### config.mk
export PLATFORM = asap7
export DESIGN_NAME = avalon_spi_host_master
export DESIGN_NICKNAME = d
export VERILOG_FILES = /design/src/rtl/avalon_spi_host_master.sv
export SDC_FILE = /design/constraint.sdc
export NUM_CORES = 1
export LEC_CHECK = 0
export BUFFER_PORTS_ARGS = -buffer_cell BUFx2_ASAP7_75t_R
export CAP_MARGIN = 30
export CORE_ASPECT_RATIO = 0.5
export CORE_UTILIZATION = 30
export CORNER = BC
export CTS_CLUSTER_SIZE = 25
export DETAILED_ROUTE_END_ITERATION = 6
export HOLD_SLACK_MARGIN = 6.0
export PLACE_DENSITY_LB_ADDON = 0.15
export SYNTH_ARGS = -nofsm -noshare
export SYNTH_HDL_FRONTEND = slang
export SYNTH_SLANG_ARGS = --single-unit
### constraint.sdc
# times in ps, capacitances in fF
create_clock -name clk -period 270 [get_ports clk]
set_input_delay 40.5 -clock clk [delete_from_list [all_inputs] [get_ports clk]]
set_output_delay 40.5 -clock clk [all_outputs]
set_load 1 [all_outputs]
### src/rtl/avalon_spi_host_master.sv
// Avalon-MM initiator that turns single-beat local commands into read/write
// transfers, with waitrequest timeout and an irq-triggered data-register fetch.
module avalon_spi_host_master #(
    parameter int                ADDR_W       = 8,
    parameter int                DATA_W       = 32,
    parameter int                READ_LATENCY = 1,
    parameter int                TIMEOUT      = 255,
    parameter logic [ADDR_W-1:0] DATA_ADDR    = '0
) (
    input  logic              clk,
    input  logic              reset_n,
    input  logic              cmd_valid,
    output logic              cmd_ready,
    input  logic              cmd_write,
    input  logic [ADDR_W-1:0] cmd_addr,
    input  logic [DATA_W-1:0] cmd_wdata,
    output logic              rsp_valid,
    output logic [DATA_W-1:0] rsp_data,
    output logic              rsp_error,
    output logic              rsp_fetch,
    output logic              av_chipselect,
    output logic              av_read,
    output logic              av_write,
    output logic [ADDR_W-1:0] av_address,
    output logic [DATA_W-1:0] av_writedata,
    input  logic [DATA_W-1:0] av_readdata,
    input  logic              av_waitrequest,
    input  logic              irq,
    input  logic              auto_fetch_en
);

    localparam logic [1:0] S_IDLE      = 2'd0;
    localparam logic [1:0] S_ISSUE     = 2'd1;
    localparam logic [1:0] S_WAIT_DATA = 2'd2;
    localparam logic [1:0] S_RESP      = 2'd3;

    localparam logic [7:0] TCNT_LAST = 8'(TIMEOUT - 1);
    localparam logic [2:0] LCNT_INIT = 3'((READ_LATENCY > 0) ? READ_LATENCY - 1 : 0);

    logic [1:0] state;
    logic       irq_q;
    logic       fetch_pending;
    logic       is_fetch;
    logic       lat_write;
    logic [7:0] tcnt;
    logic [2:0] lcnt;
    logic       irq_rise;
    logic       fetch_start;

    assign cmd_ready   = (state == S_IDLE) & ~fetch_pending;
    assign irq_rise    = irq & ~irq_q;
    assign fetch_start = (state == S_IDLE) & fetch_pending;

    // NOTE: all state uses non-blocking assignments and async reset so strobes drop the instant reset_n falls.
    always_ff @(posedge clk or negedge reset_n) begin
        if (!reset_n) begin
            irq_q         <= 1'b0;
            fetch_pending <= 1'b0;
        end else begin
            irq_q <= irq;
            // A fresh edge wins over the clear so a back-to-back interrupt is not lost.
            if (irq_rise && auto_fetch_en)
                fetch_pending <= 1'b1;
            else if (fetch_start)
                fetch_pending <= 1'b0;
        end
    end

    always_ff @(posedge clk or negedge reset_n) begin
        if (!reset_n) begin
            state         <= S_IDLE;
            is_fetch      <= 1'b0;
            lat_write     <= 1'b0;
            tcnt          <= '0;
            lcnt          <= '0;
            av_chipselect <= 1'b0;
            av_read       <= 1'b0;
            av_write      <= 1'b0;
            av_address    <= '0;
            av_writedata  <= '0;
            rsp_valid     <= 1'b0;
            rsp_data      <= '0;
            rsp_error     <= 1'b0;
            rsp_fetch     <= 1'b0;
        end else begin
            case (state)
                S_IDLE: begin
                    if (fetch_pending) begin
                        is_fetch   <= 1'b1;
                        lat_write  <= 1'b0;
                        av_address <= DATA_ADDR;
                        tcnt       <= '0;
                        state      <= S_ISSUE;
                    end else if (cmd_valid && cmd_ready) begin
                        is_fetch     <= 1'b0;
                        lat_write    <= cmd_write;
                        av_address   <= cmd_addr;
                        av_writedata <= cmd_wdata;
                        tcnt         <= '0;
                        state        <= S_ISSUE;
                    end
                end

                S_ISSUE: begin
                    // First ISSUE cycle launches the strobes; waitrequest only matters once they are up.
                    if (!av_chipselect) begin
                        av_chipselect <= 1'b1;
                        av_read       <= ~lat_write;
                        av_write      <= lat_write;
                    end else if (av_waitrequest) begin
                        if (tcnt == TCNT_LAST) begin
                            av_chipselect <= 1'b0;
                            av_read       <= 1'b0;
                            av_write      <= 1'b0;
                            rsp_valid     <= 1'b1;
                            rsp_data      <= '0;
                            rsp_error     <= 1'b1;
                            rsp_fetch     <= is_fetch;
                            state         <= S_RESP;
                        end else begin
                            tcnt <= tcnt + 8'd1;
                        end
                    end else begin
                        av_chipselect <= 1'b0;
                        av_read       <= 1'b0;
                        av_write      <= 1'b0;
                        if (lat_write) begin
                            rsp_valid <= 1'b1;
                            rsp_data  <= '0;
                            rsp_error <= 1'b0;
                            rsp_fetch <= is_fetch;
                            state     <= S_RESP;
                        end else if (READ_LATENCY == 0) begin
                            rsp_valid <= 1'b1;
                            rsp_data  <= av_readdata;
                            rsp_error <= 1'b0;
                            rsp_fetch <= is_fetch;
                            state     <= S_RESP;
                        end else begin
                            lcnt  <= LCNT_INIT;
                            state <= S_WAIT_DATA;
                        end
                    end
                end

                S_WAIT_DATA: begin
                    if (lcnt == 3'd0) begin
                        rsp_valid <= 1'b1;
                        rsp_data  <= av_readdata;
                        rsp_error <= 1'b0;
                        rsp_fetch <= is_fetch;
                        state     <= S_RESP;
                    end else begin
                        lcnt <= lcnt - 3'd1;
                    end
                end

                S_RESP: begin
                    rsp_valid <= 1'b0;
                    state     <= S_IDLE;
                end

                default: state <= S_IDLE;
            endcase
        end
    end

endmodule
# == After elaboration in Yosys (flattened, before gate mapping) ==
# Cells that the tools add are included.
# classes
n_reduce_logical,17
n_eq_ne,15
bitwise_logic,6
add_sub_neg,2
n_mux,57
# ops
op,count
$mux 32,5
$pmux 32 s2,1
$mux 8,7
$mux 1,28
$reduce_and 5->1,4
$pmux 8 s2,1
$ne 2x2->1 const B,7
$mux 2,6
$mux 3,4
$add 8x1->8 const B,1
$eq 8x8->1 const B,1
$pmux 2 s4,1
$reduce_bool 2->1,4
$ne 3x2->1 const B,2
$ne 3x3->1 const B,2
$pmux 3 s2,1
$eq 2x2->1 const B,2
$pmux 1 s2,2
$reduce_and 2->1,2
$reduce_and 4->1,1
$and 1x1->1,3
$logic_not 3->1,1
$not 1->1,3
$pmux 1 s3,1
other kinds (6),7
# totals
register_bits,95
out_inout_bits,79
elab_cells,113
inputBits,79

# == Logic depth before layout (Yosys ltp) ==
# Gate-level depths: netlist of the first run.
# depth
depth_word,6
ltp_mapped,7

# == Worst setup path after synthesis of the first run ==
# Ideal clock, no wire load.
# synth_timing
kind,register to register
from,register tcnt[4]
to,register rsp_data[23]
setup_time_ps,5.7
required_time_ps,264.3
setup_slack_ps,64.4
arrival_ps,199.9
path_stages_with_launch,6
n_path_buf,1
cell_sequence,DFFASRHQNx1 OR4x1 OR5x1 AO22x2 BUFx6f AO32x1
# synth_via
elab_chain_len,3
# synth_rtl
element,line,source
"start, declared",45,logic [7:0] tcnt;
"start signal, assigned",121,tcnt <= tcnt + 8'd1;
$eq 8x8->1,111,if (tcnt == TCNT_LAST) begin
$ne 3x3->1 (no source line),-,
$reduce_and 5->1 (no source line),-,
"end signal, assigned",135,rsp_data <= av_readdata;
"end signal, assigned",149,rsp_data <= av_readdata;
"end, declared",18,"output logic [DATA_W-1:0] rsp_data,"
# Every way passes these cells.
# A chain may end at the register's enable or synchronous reset.

# == Final worst setup path of the first run ==
# layout_timing
from,register tcnt[4]
to,register rsp_data[0]
# The elaborated chain is that of the path after synthesis.

==> results of run 1 <==
[worst paths after layout]
kind / cells after the start / end / startpoint
max: 4 / rsp_data[0]$_DFFE_PN0P_ / tcnt[4]$_DFFE_PN0P_
min: 2 / av_writedata[31]$_DFFE_PN0P_ / reset_n
max reg2reg: 4 / rsp_data[0]$_DFFE_PN0P_ / tcnt[4]$_DFFE_PN0P_
min reg2reg: 1 / is_fetch$_DFFE_PN0P_ / is_fetch$_DFFE_PN0P_
max in group asynchronous: 3 / av_writedata[18]$_DFFE_PN0P_ / reset_n
min in group clk: 3 / irq_q$_DFF_PN0_ / irq
[registers in the layout, summed over array words and instances, names as in the netlist, 2 cells and up]
signal	flops
av_writedata	32
tcnt	8
state	2
av_address	8
lcnt	3
rsp_data	32
[synthesized netlist by cell type (all sizes together), types with 3 or more instances]
cell type  instances  area (µm²)
NAND2              6       0.525
OA211              5       0.583
OR3                6       0.525
NOR2              34        2.97
AOI21              3       0.350
AND2               8       0.700
AO32              45        5.25
OR4                4       0.408
DFFASRHQN         95        36.0
BUF               23        1.92
AO21              43        3.76
OA21               4       0.408
INV               97        4.26
AND3               9       0.787
[where the power goes]
group          internal [mW]  switching, mW
Combinational          0.535          0.551
Sequential             0.778          0.143
Clock                  0.138          0.180
[critical path, delay by kind of cell, from the launching register on]
family | cells | cell delay, ps
and+or+nand+nor | 2 | 84
AOI/OAI and AO/OA | 2 | 87
DFF | 1 | 56
[per-stage QoR]
stage           util  area, µm²  hold slack (ps)  setup slack (ps)
6_report       0.424       85.5             11.6              29.8
5_1_grt        0.424       85.5             8.38              23.5
4_1_cts        0.424       85.5             10.9              34.4
3_5_place_dp   0.387       78.1             39.2              38.3
3_3_place_gp   0.387       78.1             39.6              38.6
2_1_floorplan      -       65.7             23.6              64.4
[area by class of cell]
cell class	count	area share
Clock buffer	12	0.0169
Timing Repair Buffer	240	0.208
Tie cell	95	0.0486
Tap cell	74	0.0252
Sequential cell	95	0.421
Inverter	97	0.0498
Multi-Input combinational cell	188	0.227
Clock inverter	4	0.00392
[kinds of logic (layout without fill, tap and decap cells)]
group / count (synthesis) / count (layout) / share of synthesized area
compound gates: 114 / 114 / 0.206
buf+inv: 120 / 353 / 0.100
flops: 95 / 95 / 0.585
other cells: 1 / 95 / 0.000710
simple gates: 74 / 74 / 0.109
[metal layers]
metal | global-route usage | wire, µm | vias to the layer above | share of wire
M1 | - | - | 1899 | -
M2 | 0.149 | 575 | 2656 | 0.39
M3 | 0.136 | 703 | 295 | 0.48
M4 | 0.0242 | 108 | 114 | 0.073
M5 | 0.0227 | 83 | 0 | 0.056
M6 | 0 | 0 | 0 | 0
M7 | 0 | 0 | - | 0
==> reports/qor.json, run 1 <==
{
  "status": {"value": "finished clean"},
  "globalRouteOverflowTotal": {"value": 0},
  "finalCritPeriodShare": {"value": 0.890},
  "setup.worst_path.class": {"value": "reg -> reg"},
  "sequential_share_of_the_synthesized_area": {"value": 0.585},
  "htree_levels": {"value": 3},
  "cts_made_buffers": {"value": 9},
  "grt_pass1_wl": {"value": 2370, "unit": "µm"},
  "yosys_warnings": {"value": 1},
  "die_height": {"value": 12.1, "unit": "µm"},
  "most-common-layout-cells": {"value": "234 x BUFx2_ASAP7_75t_R, 96 x INVx1_ASAP7_75t_R, 95 x DFFASRHQNx1_ASAP7_75t_R, 95 x TIEHIx1_ASAP7_75t_R, 45 x AO32x1_ASAP7_75t_R"},
  "power.static_leakage": {"value": 37.0, "unit": "nW"},
  "postCtsSetupBuffers": {"value": 0},
  "routedWlPerCell": {"value": 1.83, "unit": "µm"},
  "finalSetupViolCount": {"value": 0},
  "core_area": {"value": 202, "unit": "µm²"},
  "critical_path.max_stage_delay": {"value": 56, "unit": "ps"},
  "place_congestion": {"value": 0.550},
  "mostFrequentLayoutCell": {"value": "BUFx2_ASAP7_75t_R"},
  "timing.critical_path.cells": {"value": "OR4x1 -> OR5x1 -> AO22x2 -> AO32x1"},
  "final_cells": {"value": 805},
  "timing.setup.tns": {"value": 0, "unit": "ps"},
  "numPortBuffers": {"value": 157},
  "start_util": {"value": 0.305},
  "crit_arrival": {"value": 285, "unit": "ps"},
  "die_width": {"value": 22.3, "unit": "µm"},
  "fillCellCount": {"value": 1082},
  "timing_max_transition_violations_final": {"value": 0},
  "worst-slew-pin-transition": {"value": 96.4, "unit": "ps"},
  "clkLatencyLatePin": {"value": 49, "unit": "ps"},
  "synth_async_sr_flop_share": {"value": 1.00},
  "mappedNetlistArea": {"value": 61.6, "unit": "µm²"},
  "grt_setup_unrepaired": {"value": "false"},
  "die_footprint": {"value": 270, "unit": "µm²"},
  "first_global_vias": {"value": 4966},
  "place_inst": {"value": 712},
  "detailedPlacementHpwl": {"value": 1060, "unit": "µm"},
  "layout-area-overhead-vs-synth": {"value": 38.8, "unit": "%"},
  "critical_path.slowest_cell": {"value": "DFFASRHQNx1_ASAP7_75t_R"},
  "firstDrtPassIters": {"value": 4},
  "total_power": {"value": 2.33, "unit": "mW"},
  "tritoncts": {"value": "done"},
  "startpoint_type": {"value": "register"},
  "drt-vias-per-instance": {"value": 6.17},
  "num_vias": {"value": 4964},
  "root_buffer": {"value": "BUFx4_ASAP7_75t_R"},
  "cts_resized": {"value": 0},
  "number_of_clock_sinks": {"value": 95},
  "achievable-frequency": {"value": 4.16, "unit": "GHz"},
  "cts_hold_buffers": {"value": 77},
  "critical_path_peak_fanout": {"value": 34},
  "reg2reg_slack": {"value": 30, "unit": "ps"},
  "std_cell_rows": {"value": 37},
  "required": {"value": 315, "unit": "ps"},
  "postSynthRegisterBits": {"value": 95},
  "period_minus_slack": {"value": 240, "unit": "ps"},
  "number_of_top_level_design_ports": {"value": 158},
  "multi_input_comb_area": {"value": 19.4, "unit": "µm²"},
  "hold_path.class": {"value": "in -> async"},
  "clock_path_buffers": {"value": 2},
  "layout.nets": {"value": 805},
  "post_synth_inst_count": {"value": 404},
  "ff_latch_area": {"value": 36.0, "unit": "µm²"},
  "antenna_left": {"value": 0},
  "drive_gt1_frac": {"value": 0.386},
  "worst_setup_hold_path_clk_slew": {"value": 21, "unit": "ps"},
  "final_hold_viol_count": {"value": 0},
  "drt_iter0_markers": {"value": 132},
  "slew_headroom": {"value": 0.699},
  "grt_start_max_net_pins": {"value": 43},
  "yosys_most_used_dff": {"value": "DFFASRHQNx1_ASAP7_75t_R"},
  "worst_setup_path_end_kind": {"value": "register"},
  "max_cap_check_violation_count": {"value": 0},
  "timing.clock.skew": {"value": 3.17, "unit": "ps"},
  "num_antenna_cells": {"value": 0},
  "grt.total_usage": {"value": 0.0674},
  "powerDensity": {"value": 27200, "unit": "nW/µm²"},
  "post_synth.cell_area_avg": {"value": 0.152, "unit": "µm²"},
  "ys_types": {"value": 32},
  "drcViolationCount": {"value": 0},
  "largest_vdd_supply_drop": {"value": 0.00648, "unit": "V"},
  "wl": {"value": 1470, "unit": "µm"}
}
Power figures use the tool's default switching activity.
==> inputs of run 2 (changes only) <==
--- a/config.mk
+++ b/config.mk
@@ -8,7 +8,7 @@
 export BUFFER_PORTS_ARGS = -buffer_cell BUFx2_ASAP7_75t_R
 export CAP_MARGIN = 30
 export CORE_ASPECT_RATIO = 0.5
-export CORE_UTILIZATION = 30
+export CORE_UTILIZATION = 40
 export CORNER = BC
 export CTS_CLUSTER_SIZE = 25
 export DETAILED_ROUTE_END_ITERATION = 6
==> reports/qor.json, run 2 (synthesis results as in run 1) <==
{
  "status": {"value": "finished clean"},
  "finalSetupViolCount": {"value": 0, "change": "unchanged"},
  "routedWlPerCell": {"value": 1.74, "unit": "µm", "change": "-4.5%"},
  "power_switching": {"value": 0.882, "unit": "mW", "change": "+0.82%"},
  "timing.critical_path.cells": {"value": "OR4x1 -> OR5x1 -> AO22x2 -> AO32x1"},
  "reg2reg_slack": {"value": 31, "unit": "ps", "change": "about the same"},
  "mostFrequentLayoutCell": {"value": "BUFx2_ASAP7_75t_R"},
  "number_of_clock_sinks": {"value": 95, "change": "unchanged"},
  "setup.worst_path.class": {"value": "reg -> reg"},
  "power_frac_clock": {"value": 0.128, "change": "-0.009"},
  "min_delay_worst_endpoint": {"value": "irq_q$_DFF_PN0_"},
  "slew_headroom": {"value": 0.680, "change": "-0.0185"},
  "power.sequential.fraction": {"value": 0.399, "change": "+0.003"},
  "layout-area-overhead-vs-synth": {"value": 38.4, "unit": "%"},
  "required": {"value": 315, "unit": "ps", "change": "about the same"},
  "layout.nets": {"value": 806, "change": "+0.12%"},
  "final_hold_viol_count": {"value": 0, "change": "unchanged"},
  "fillCellCount": {"value": 838, "change": "-23%"},
  "die_width": {"value": 19.6, "unit": "µm", "change": "-12%"},
  "first_global_vias": {"value": 4695, "change": "-5.5%"},
  "worst_setup_hold_path_clk_slew": {"value": 23, "unit": "ps", "change": "+3 ps"},
  "startpoint_type": {"value": "register"},
  "cts_hold_buffers": {"value": 77, "change": "unchanged"},
  "num_antenna_cells": {"value": 0, "change": "unchanged"},
  "worst-slew-pin-transition": {"value": 102, "unit": "ps", "change": "+5.91 ps"},
  "clock_path_buffers": {"value": 2, "change": "unchanged"},
  "cts_resized": {"value": 0, "change": "unchanged"},
  "place_congestion": {"value": 0.553, "change": "+0.62%"},
  "crit_arrival": {"value": 284, "unit": "ps", "change": "about the same"},
  "timing.clock.skew": {"value": 3.83, "unit": "ps", "change": "+0.659 ps"},
  "crit_path_max_delay_family": {"value": "compound AO/OA/AOI/OAI gates"},
  "hold_depth": {"value": 3},
  "detailedPlacementHpwl": {"value": 992, "unit": "µm", "change": "-6.1%"},
  "number_of_top_level_design_ports": {"value": 158, "change": "unchanged"},
  "grt_start_max_net_pins": {"value": 52, "change": "+21%"},
  "firstDrtPassIters": {"value": 4, "change": "unchanged"},
  "antenna_left": {"value": 0, "change": "unchanged"},
  "grt_setup_unrepaired": {"value": "false"},
  "wl": {"value": 1390, "unit": "µm", "change": "-5.6%"},
  "max_cap_check_violation_count": {"value": 0, "change": "unchanged"},
  "period_minus_slack": {"value": 239, "unit": "ps", "change": "-1.19 ps"},
  "clkLatencyLatePin": {"value": 49, "unit": "ps", "change": "about the same"},
  "grt_pass1_wl": {"value": 2220, "unit": "µm", "change": "-6.1%"},
  "core_area": {"value": 151, "unit": "µm²", "change": "-25%"},
  "grt.total_usage": {"value": 0.0816, "change": "+0.0141"},
  "drive_gt1_frac": {"value": 0.387, "change": "+0.000839"},
  "timing_max_transition_violations_final": {"value": 0, "change": "unchanged"},
  "postCtsSetupBuffers": {"value": 0, "change": "unchanged"},
  "die_footprint": {"value": 211, "unit": "µm²", "change": "-22%"},
  "worst_setup_path_end_kind": {"value": "register"},
  "critical_path.slowest_cell": {"value": "DFFASRHQNx1_ASAP7_75t_R"},
  "critical_path.max_stage_delay": {"value": 56, "unit": "ps", "change": "about the same"},
  "root_buffer": {"value": "BUFx4_ASAP7_75t_R"},
  "leading_registers_by_flop_count": {"value": "av_writedata x32, rsp_data x32"},
  "cts_made_buffers": {"value": 9, "change": "unchanged"},
  "num_vias": {"value": 5015, "change": "+1.0%"},
  "critical_path_peak_fanout": {"value": 34, "change": "unchanged"},
  "path_buf_inv": {"value": 0, "change": "unchanged"},
  "reg2regPathDepth": {"value": 4, "change": "unchanged"},
  "drt_iter0_markers": {"value": 119, "change": "-9.8%"},
  "achievable-frequency": {"value": 4.18, "unit": "GHz", "change": "+0.50%"},
  "total_power": {"value": 2.30, "unit": "mW", "change": "-0.91%"},
  "finalCritPeriodShare": {"value": 0.885, "change": "-0.00441"},
  "most-common-layout-cells": {"value": "236 x BUFx2_ASAP7_75t_R, 96 x INVx1_ASAP7_75t_R, 95 x DFFASRHQNx1_ASAP7_75t_R, 95 x TIEHIx1_ASAP7_75t_R, 45 x AO32x1_ASAP7_75t_R"},
  "p_comb_frac": {"value": 0.473, "change": "+0.006"},
  "die_height": {"value": 10.8, "unit": "µm", "change": "-11%"},
  "hold_path.startpoint": {"value": "irq"},
  "drcViolationCount": {"value": 0, "change": "unchanged"},
  "hold_path.class": {"value": "in -> reg"},
  "tritoncts": {"value": "done"},
  "switching_part_of_the_total": {"value": 0.383, "change": "+0.00657"},
  "timing.setup.tns": {"value": 0, "unit": "ps", "change": "unchanged"},
  "power.static_leakage": {"value": 36.8, "unit": "nW", "change": "-0.40%"},
  "start_util": {"value": 0.408, "change": "+0.102"},
  "critical_path.reg2reg.endpoint": {"value": "rsp_data[18]$_DFFE_PN0P_"},
  "internal_power": {"value": 1.42, "unit": "mW", "change": "-2.0%"},
  "rr_startpoint": {"value": "tcnt[4]$_DFFE_PN0P_"},
  "numPortBuffers": {"value": 157, "change": "unchanged"},
  "largest_vdd_supply_drop": {"value": 0.00581, "unit": "V", "change": "-10%"},
  "std_cell_rows": {"value": 32, "change": "-14%"},
  "drt-vias-per-instance": {"value": 6.30, "change": "+2.2%"},
  "powerDensity": {"value": 27000, "unit": "nW/µm²", "change": "-0.68%"},
  "htree_levels": {"value": 3, "change": "unchanged"},
  "globalRouteOverflowTotal": {"value": 0, "change": "unchanged"}
}
-- run 2: per-layer routing --
metal  routed length (µm)  GRT usage  vias up
M1                      -          -     1901
M2                    550      0.188     2692
M3                    640      0.156      322
M4                    119     0.0290      100
M5                     79     0.0270        0
M6                      0          0        0
M7                      0          0        -
-- run 2: worst min-delay path: cells and delay by family --
kind	cells	cell delay, ps
buf+inv	3	36
-- run 2: area by class of cell --
cell class,instances,area [µm²],area share
Multi-Input combinational cell,188,19.4,0.227
Clock inverter,5,0.714,0.00838
Tie cell,95,4.16,0.0487
Sequential cell,95,36.0,0.422
Timing Repair Buffer,241,17.8,0.209
Inverter,97,4.26,0.0499
Clock buffer,11,1.06,0.0125
Tap cell,64,1.87,0.0219
-- run 2: through the flow --
step | instance area (µm²) | instances | hold slack [ps] | utilization | worst slack, ps
after global placement | 77.9 | 703 | 39.6 | 0.515 | 40.8
after detailed placement | 77.9 | 703 | 39.2 | 0.515 | 39.1
after floorplan | 65.7 | 498 | 23.6 | - | 64.4
after CTS | 85.3 | 796 | 11.2 | 0.564 | 34.6
after global routing | 85.3 | 796 | 10.1 | 0.564 | 27.0
final | 85.3 | 796 | 12.9 | 0.564 | 31.0
-- run 2: power groups by stage --
| stage | Combinational [mW] | Sequential, mW | Clock, mW |
|---|---|---|---|
| 2_1_floorplan | 0.796 | 0.901 | 0 |
| 3_3_place_gp | 1.06 | 0.934 | 0 |
| 3_5_place_dp | 1.07 | 0.937 | 0 |
| 4_1_cts | 1.10 | 0.921 | 0.304 |
| 5_1_grt | 1.15 | 0.934 | 0.314 |
| 6_report | 1.09 | 0.919 | 0.296 |
-- run 2: worst max-delay path by stage --
stage	slack, ps	from	endpoint	cells after the start
6_report	31	tcnt[4]$_DFFE_PN0P_	rsp_data[18]$_DFFE_PN0P_	4
5_1_grt	27	tcnt[4]$_DFFE_PN0P_	rsp_data[19]$_DFFE_PN0P_	4
4_1_cts	35	tcnt[4]$_DFFE_PN0P_	rsp_data[31]$_DFFE_PN0P_	4
3_5_place_dp	39	tcnt[4]$_DFFE_PN0P_	rsp_data[28]$_DFFE_PN0P_	4
3_3_place_gp	41	tcnt[4]$_DFFE_PN0P_	rsp_data[18]$_DFFE_PN0P_	4
2_1_floorplan	64	tcnt[4]$_DFFE_PN0P_	rsp_data[23]$_DFFE_PN0P_	5
==> inputs of run 3 (changes only) <==
--- a/config.mk
+++ b/config.mk
@@ -14,6 +14,7 @@
 export DETAILED_ROUTE_END_ITERATION = 6
 export HOLD_SLACK_MARGIN = 6.0
 export PLACE_DENSITY_LB_ADDON = 0.15
+export REMOVE_ABC_BUFFERS = 1
 export SYNTH_ARGS = -nofsm -noshare
 export SYNTH_HDL_FRONTEND = slang
 export SYNTH_SLANG_ARGS = --single-unit
==> reports/qor.json, run 3 (synthesis results as in run 1) <==
{
  "routedWlPerCell": {"value": 1.71, "unit": "µm", "change": "-2.0%"},
  "root_buffer": {"value": "BUFx4_ASAP7_75t_R"},
  "wl": {"value": 1360, "unit": "µm", "change": "-2.2%"},
  "grt_setup_unrepaired": {"value": "false"},
  "worst_setup_path_end_kind": {"value": "register"},
  "hold_depth": {"value": 3, "change": "unchanged"},
  "cts_made_buffers": {"value": 9, "change": "unchanged"},
  "critical_path_peak_fanout": {"value": 34, "change": "unchanged"},
  "timing_max_transition_violations_final": {"value": 0, "change": "unchanged"},
  "layout.nets": {"value": 805, "change": "-0.12%"},
  "reg2regPathDepth": {"value": 4, "change": "unchanged"},
  "leading_registers_by_flop_count": {"value": "av_writedata x32, rsp_data x32"},
  "num_vias": {"value": 4955, "change": "-1.2%"},
  "std_cell_rows": {"value": 32, "change": "unchanged"},
  "status": {"value": "finished clean"},
  "drive_gt1_frac": {"value": 0.386, "change": "-0.000839"},
  "first_global_vias": {"value": 4764, "change": "+1.5%"},
  "number_of_clock_sinks": {"value": 95, "change": "unchanged"},
  "slew_headroom": {"value": 0.702, "change": "+0.0216"},
  "num_antenna_cells": {"value": 0, "change": "unchanged"},
  "tritoncts": {"value": "done"},
  "hold_path.class": {"value": "in -> reg"},
  "cts_resized": {"value": 0, "change": "unchanged"},
  "drcViolationCount": {"value": 0, "change": "unchanged"},
  "grt_start_max_net_pins": {"value": 53, "change": "+1.9%"},
  "drt_iter0_markers": {"value": 132, "change": "+11%"},
  "finalCritPeriodShare": {"value": 0.894, "change": "+0.00887"},
  "start_util": {"value": 0.408, "change": "unchanged"},
  "internal_power": {"value": 1.41, "unit": "mW", "change": "-0.71%"},
  "period_minus_slack": {"value": 241, "unit": "ps", "change": "+2.39 ps"},
  "clkLatencyLatePin": {"value": 49, "unit": "ps", "change": "about the same"},
  "detailedPlacementHpwl": {"value": 984, "unit": "µm", "change": "-0.86%"},
  "die_width": {"value": 19.6, "unit": "µm", "change": "unchanged"},
  "htree_levels": {"value": 3, "change": "unchanged"},
  "power.sequential.fraction": {"value": 0.402, "change": "+0.003"},
  "grt.total_usage": {"value": 0.0809, "change": "-0.000666"},
  "path_depth": {"value": 4, "change": "unchanged"},
  "final_hold_viol_count": {"value": 0, "change": "unchanged"},
  "worst-slew-pin-transition": {"value": 95.4, "unit": "ps", "change": "-6.92 ps"},
  "p_comb_frac": {"value": 0.472, "change": "about the same"},
  "crit_path_max_delay_family": {"value": "simple AND/OR/NAND/NOR gates"},
  "mostFrequentLayoutCell": {"value": "BUFx2_ASAP7_75t_R"},
  "timing.clock.skew": {"value": 4.29, "unit": "ps", "change": "+0.460 ps"},
  "firstDrtPassIters": {"value": 4, "change": "unchanged"},
  "hold_path.startpoint": {"value": "cmd_wdata[9]"},
  "power_switching": {"value": 0.872, "unit": "mW", "change": "-1.1%"},
  "power.static_leakage": {"value": 36.6, "unit": "nW", "change": "-0.50%"},
  "globalRouteOverflowTotal": {"value": 0, "change": "unchanged"},
  "place_inst": {"value": 702, "change": "-0.14%"},
  "layout-area-overhead-vs-synth": {"value": 37.8, "unit": "%"},
  "crit_path_start": {"value": "tcnt[4]$_DFFE_PN0P_"},
  "most-common-layout-cells": {"value": "235 x BUFx2_ASAP7_75t_R, 96 x INVx1_ASAP7_75t_R, 95 x DFFASRHQNx1_ASAP7_75t_R, 95 x TIEHIx1_ASAP7_75t_R, 45 x AO32x1_ASAP7_75t_R"},
  "finalSetupViolCount": {"value": 0, "change": "unchanged"},
  "drt-vias-per-instance": {"value": 6.23, "change": "-1.1%"},
  "timing.critical_path.cells": {"value": "OR4x1 -> OR5x1 -> AO22x2 -> AO32x1"},
  "crit_arrival": {"value": 286, "unit": "ps", "change": "+2 ps"},
  "rr_startpoint": {"value": "tcnt[4]$_DFFE_PN0P_"},
  "startpoint_type": {"value": "register"},
  "number_of_top_level_design_ports": {"value": 158, "change": "unchanged"},
  "numPortBuffers": {"value": 157, "change": "unchanged"},
  "die_footprint": {"value": 211, "unit": "µm²", "change": "unchanged"},
  "timing.setup.tns": {"value": 0, "unit": "ps", "change": "unchanged"},
  "clock_path_buffers": {"value": 2, "change": "unchanged"},
  "power_frac_clock": {"value": 0.126, "change": "-0.002"},
  "critical_path.max_stage_delay": {"value": 56, "unit": "ps", "change": "about the same"},
  "place_congestion": {"value": 0.535, "change": "-3.3%"},
  "setup.worst_path.class": {"value": "reg -> reg"},
  "worst_setup_hold_path_clk_slew": {"value": 24, "unit": "ps", "change": "about the same"},
  "grt_pass1_wl": {"value": 2200, "unit": "µm", "change": "-0.95%"},
  "required": {"value": 314, "unit": "ps", "change": "about the same"},
  "max_cap_check_violation_count": {"value": 0, "change": "unchanged"},
  "critical_path.slowest_cell": {"value": "DFFASRHQNx1_ASAP7_75t_R"},
  "final_cells": {"value": 795, "change": "-0.13%"},
  "path_buf_inv": {"value": 0, "change": "unchanged"},
  "antenna_left": {"value": 0, "change": "unchanged"},
  "largest_vdd_supply_drop": {"value": 0.00582, "unit": "V", "change": "+0.10%"},
  "powerDensity": {"value": 26900, "unit": "nW/µm²", "change": "-0.38%"},
  "switching_part_of_the_total": {"value": 0.382, "change": "-0.000939"},
  "achievable-frequency": {"value": 4.14, "unit": "GHz", "change": "-0.99%"},
  "core_area": {"value": 151, "unit": "µm²", "change": "unchanged"},
  "die_height": {"value": 10.8, "unit": "µm", "change": "unchanged"}
}
==> run 3: cell types whose count changed in the layout (fill, tap and decap cells not counted) <==
cell | before | now
INVx4_ASAP7_75t_R | 1 | 0
INVx3_ASAP7_75t_R | 0 | 3
BUFx6f_ASAP7_75t_R | 3 | 2
CKINVDCx5p33_ASAP7_75t_R | 1 | 0
BUFx2_ASAP7_75t_R | 236 | 235
==> run 3: timing repair <==
action | in CTS | in global routing
setup endpoints to repair | 0 | 0
hold endpoints to repair | 97 | 0
setup buffers | 0 | 0
hold buffers | 77 | 0
==> run 3: final timing paths <==
| kind | to | slack, ps |
|---|---|---|
| setup / recovery | rsp_data[13]$_DFFE_PN0P_ | 29 |
| hold reg to reg | is_fetch$_DFFE_PN0P_ | 40 |
| hold / removal | av_writedata[9]$_DFFE_PN0P_ | 13 |
| min in group asynchronous | rsp_data[7]$_DFFE_PN0P_ | 14 |
| max in group asynchronous | rsp_data[13]$_DFFE_PN0P_ | 184 |
| setup reg to reg | rsp_data[13]$_DFFE_PN0P_ | 29 |
==> run 3: metal layers <==
metal / routed length, µm / up-vias / global-route usage
M6: 0 / 0 / 0
M7: 0 / - / 0
M4: 100 / 117 / 0.0263
M5: 95 / 2 / 0.0305
M3: 645 / 283 / 0.164
M2: 517 / 2654 / 0.176
M1: - / 1899 / -
==> run 3: worst register-to-register path, delay by kind of cell (launching register included) <==
kind / cells / stage delay (ps)
compound gates: 2 / 95
flops: 1 / 56
simple gates: 2 / 86
==> run 3: area by class of cell <==
type	count	area, µm²
multi-input combinational	188	19.4
tap	64	1.87
clock buffer	10	0.991
clock inverter	6	0.525
inverter	97	4.26
sequential	95	36.0
timing repair buffer	240	17.7
tie	95	4.16
fill	869	66.3
==> run 3: stage by stage <==
step	hold WS, ps	area, µm²	total power [mW]	util	setup WS, ps
6_report	12.8	84.9	2.29	0.561	28.6
3_3_place_gp	39.1	77.7	1.99	0.514	39.2
4_1_cts	11.5	84.9	2.30	0.561	34.1
5_1_grt	9.87	84.9	2.38	0.561	23.4
3_5_place_dp	39.4	77.7	1.99	0.514	37.2
2_1_floorplan	23.6	63.8	1.62	-	23.3
==> run 3: power by group through the flow <==
stage / combinational, mW / clock, mW / sequential [mW]
after floorplan: 0.696 / 0 / 0.925
after global placement: 1.06 / 0 / 0.933
after detailed placement: 1.06 / 0 / 0.936
after CTS: 1.09 / 0.295 / 0.920
after global routing: 1.14 / 0.307 / 0.932
final: 1.08 / 0.288 / 0.919
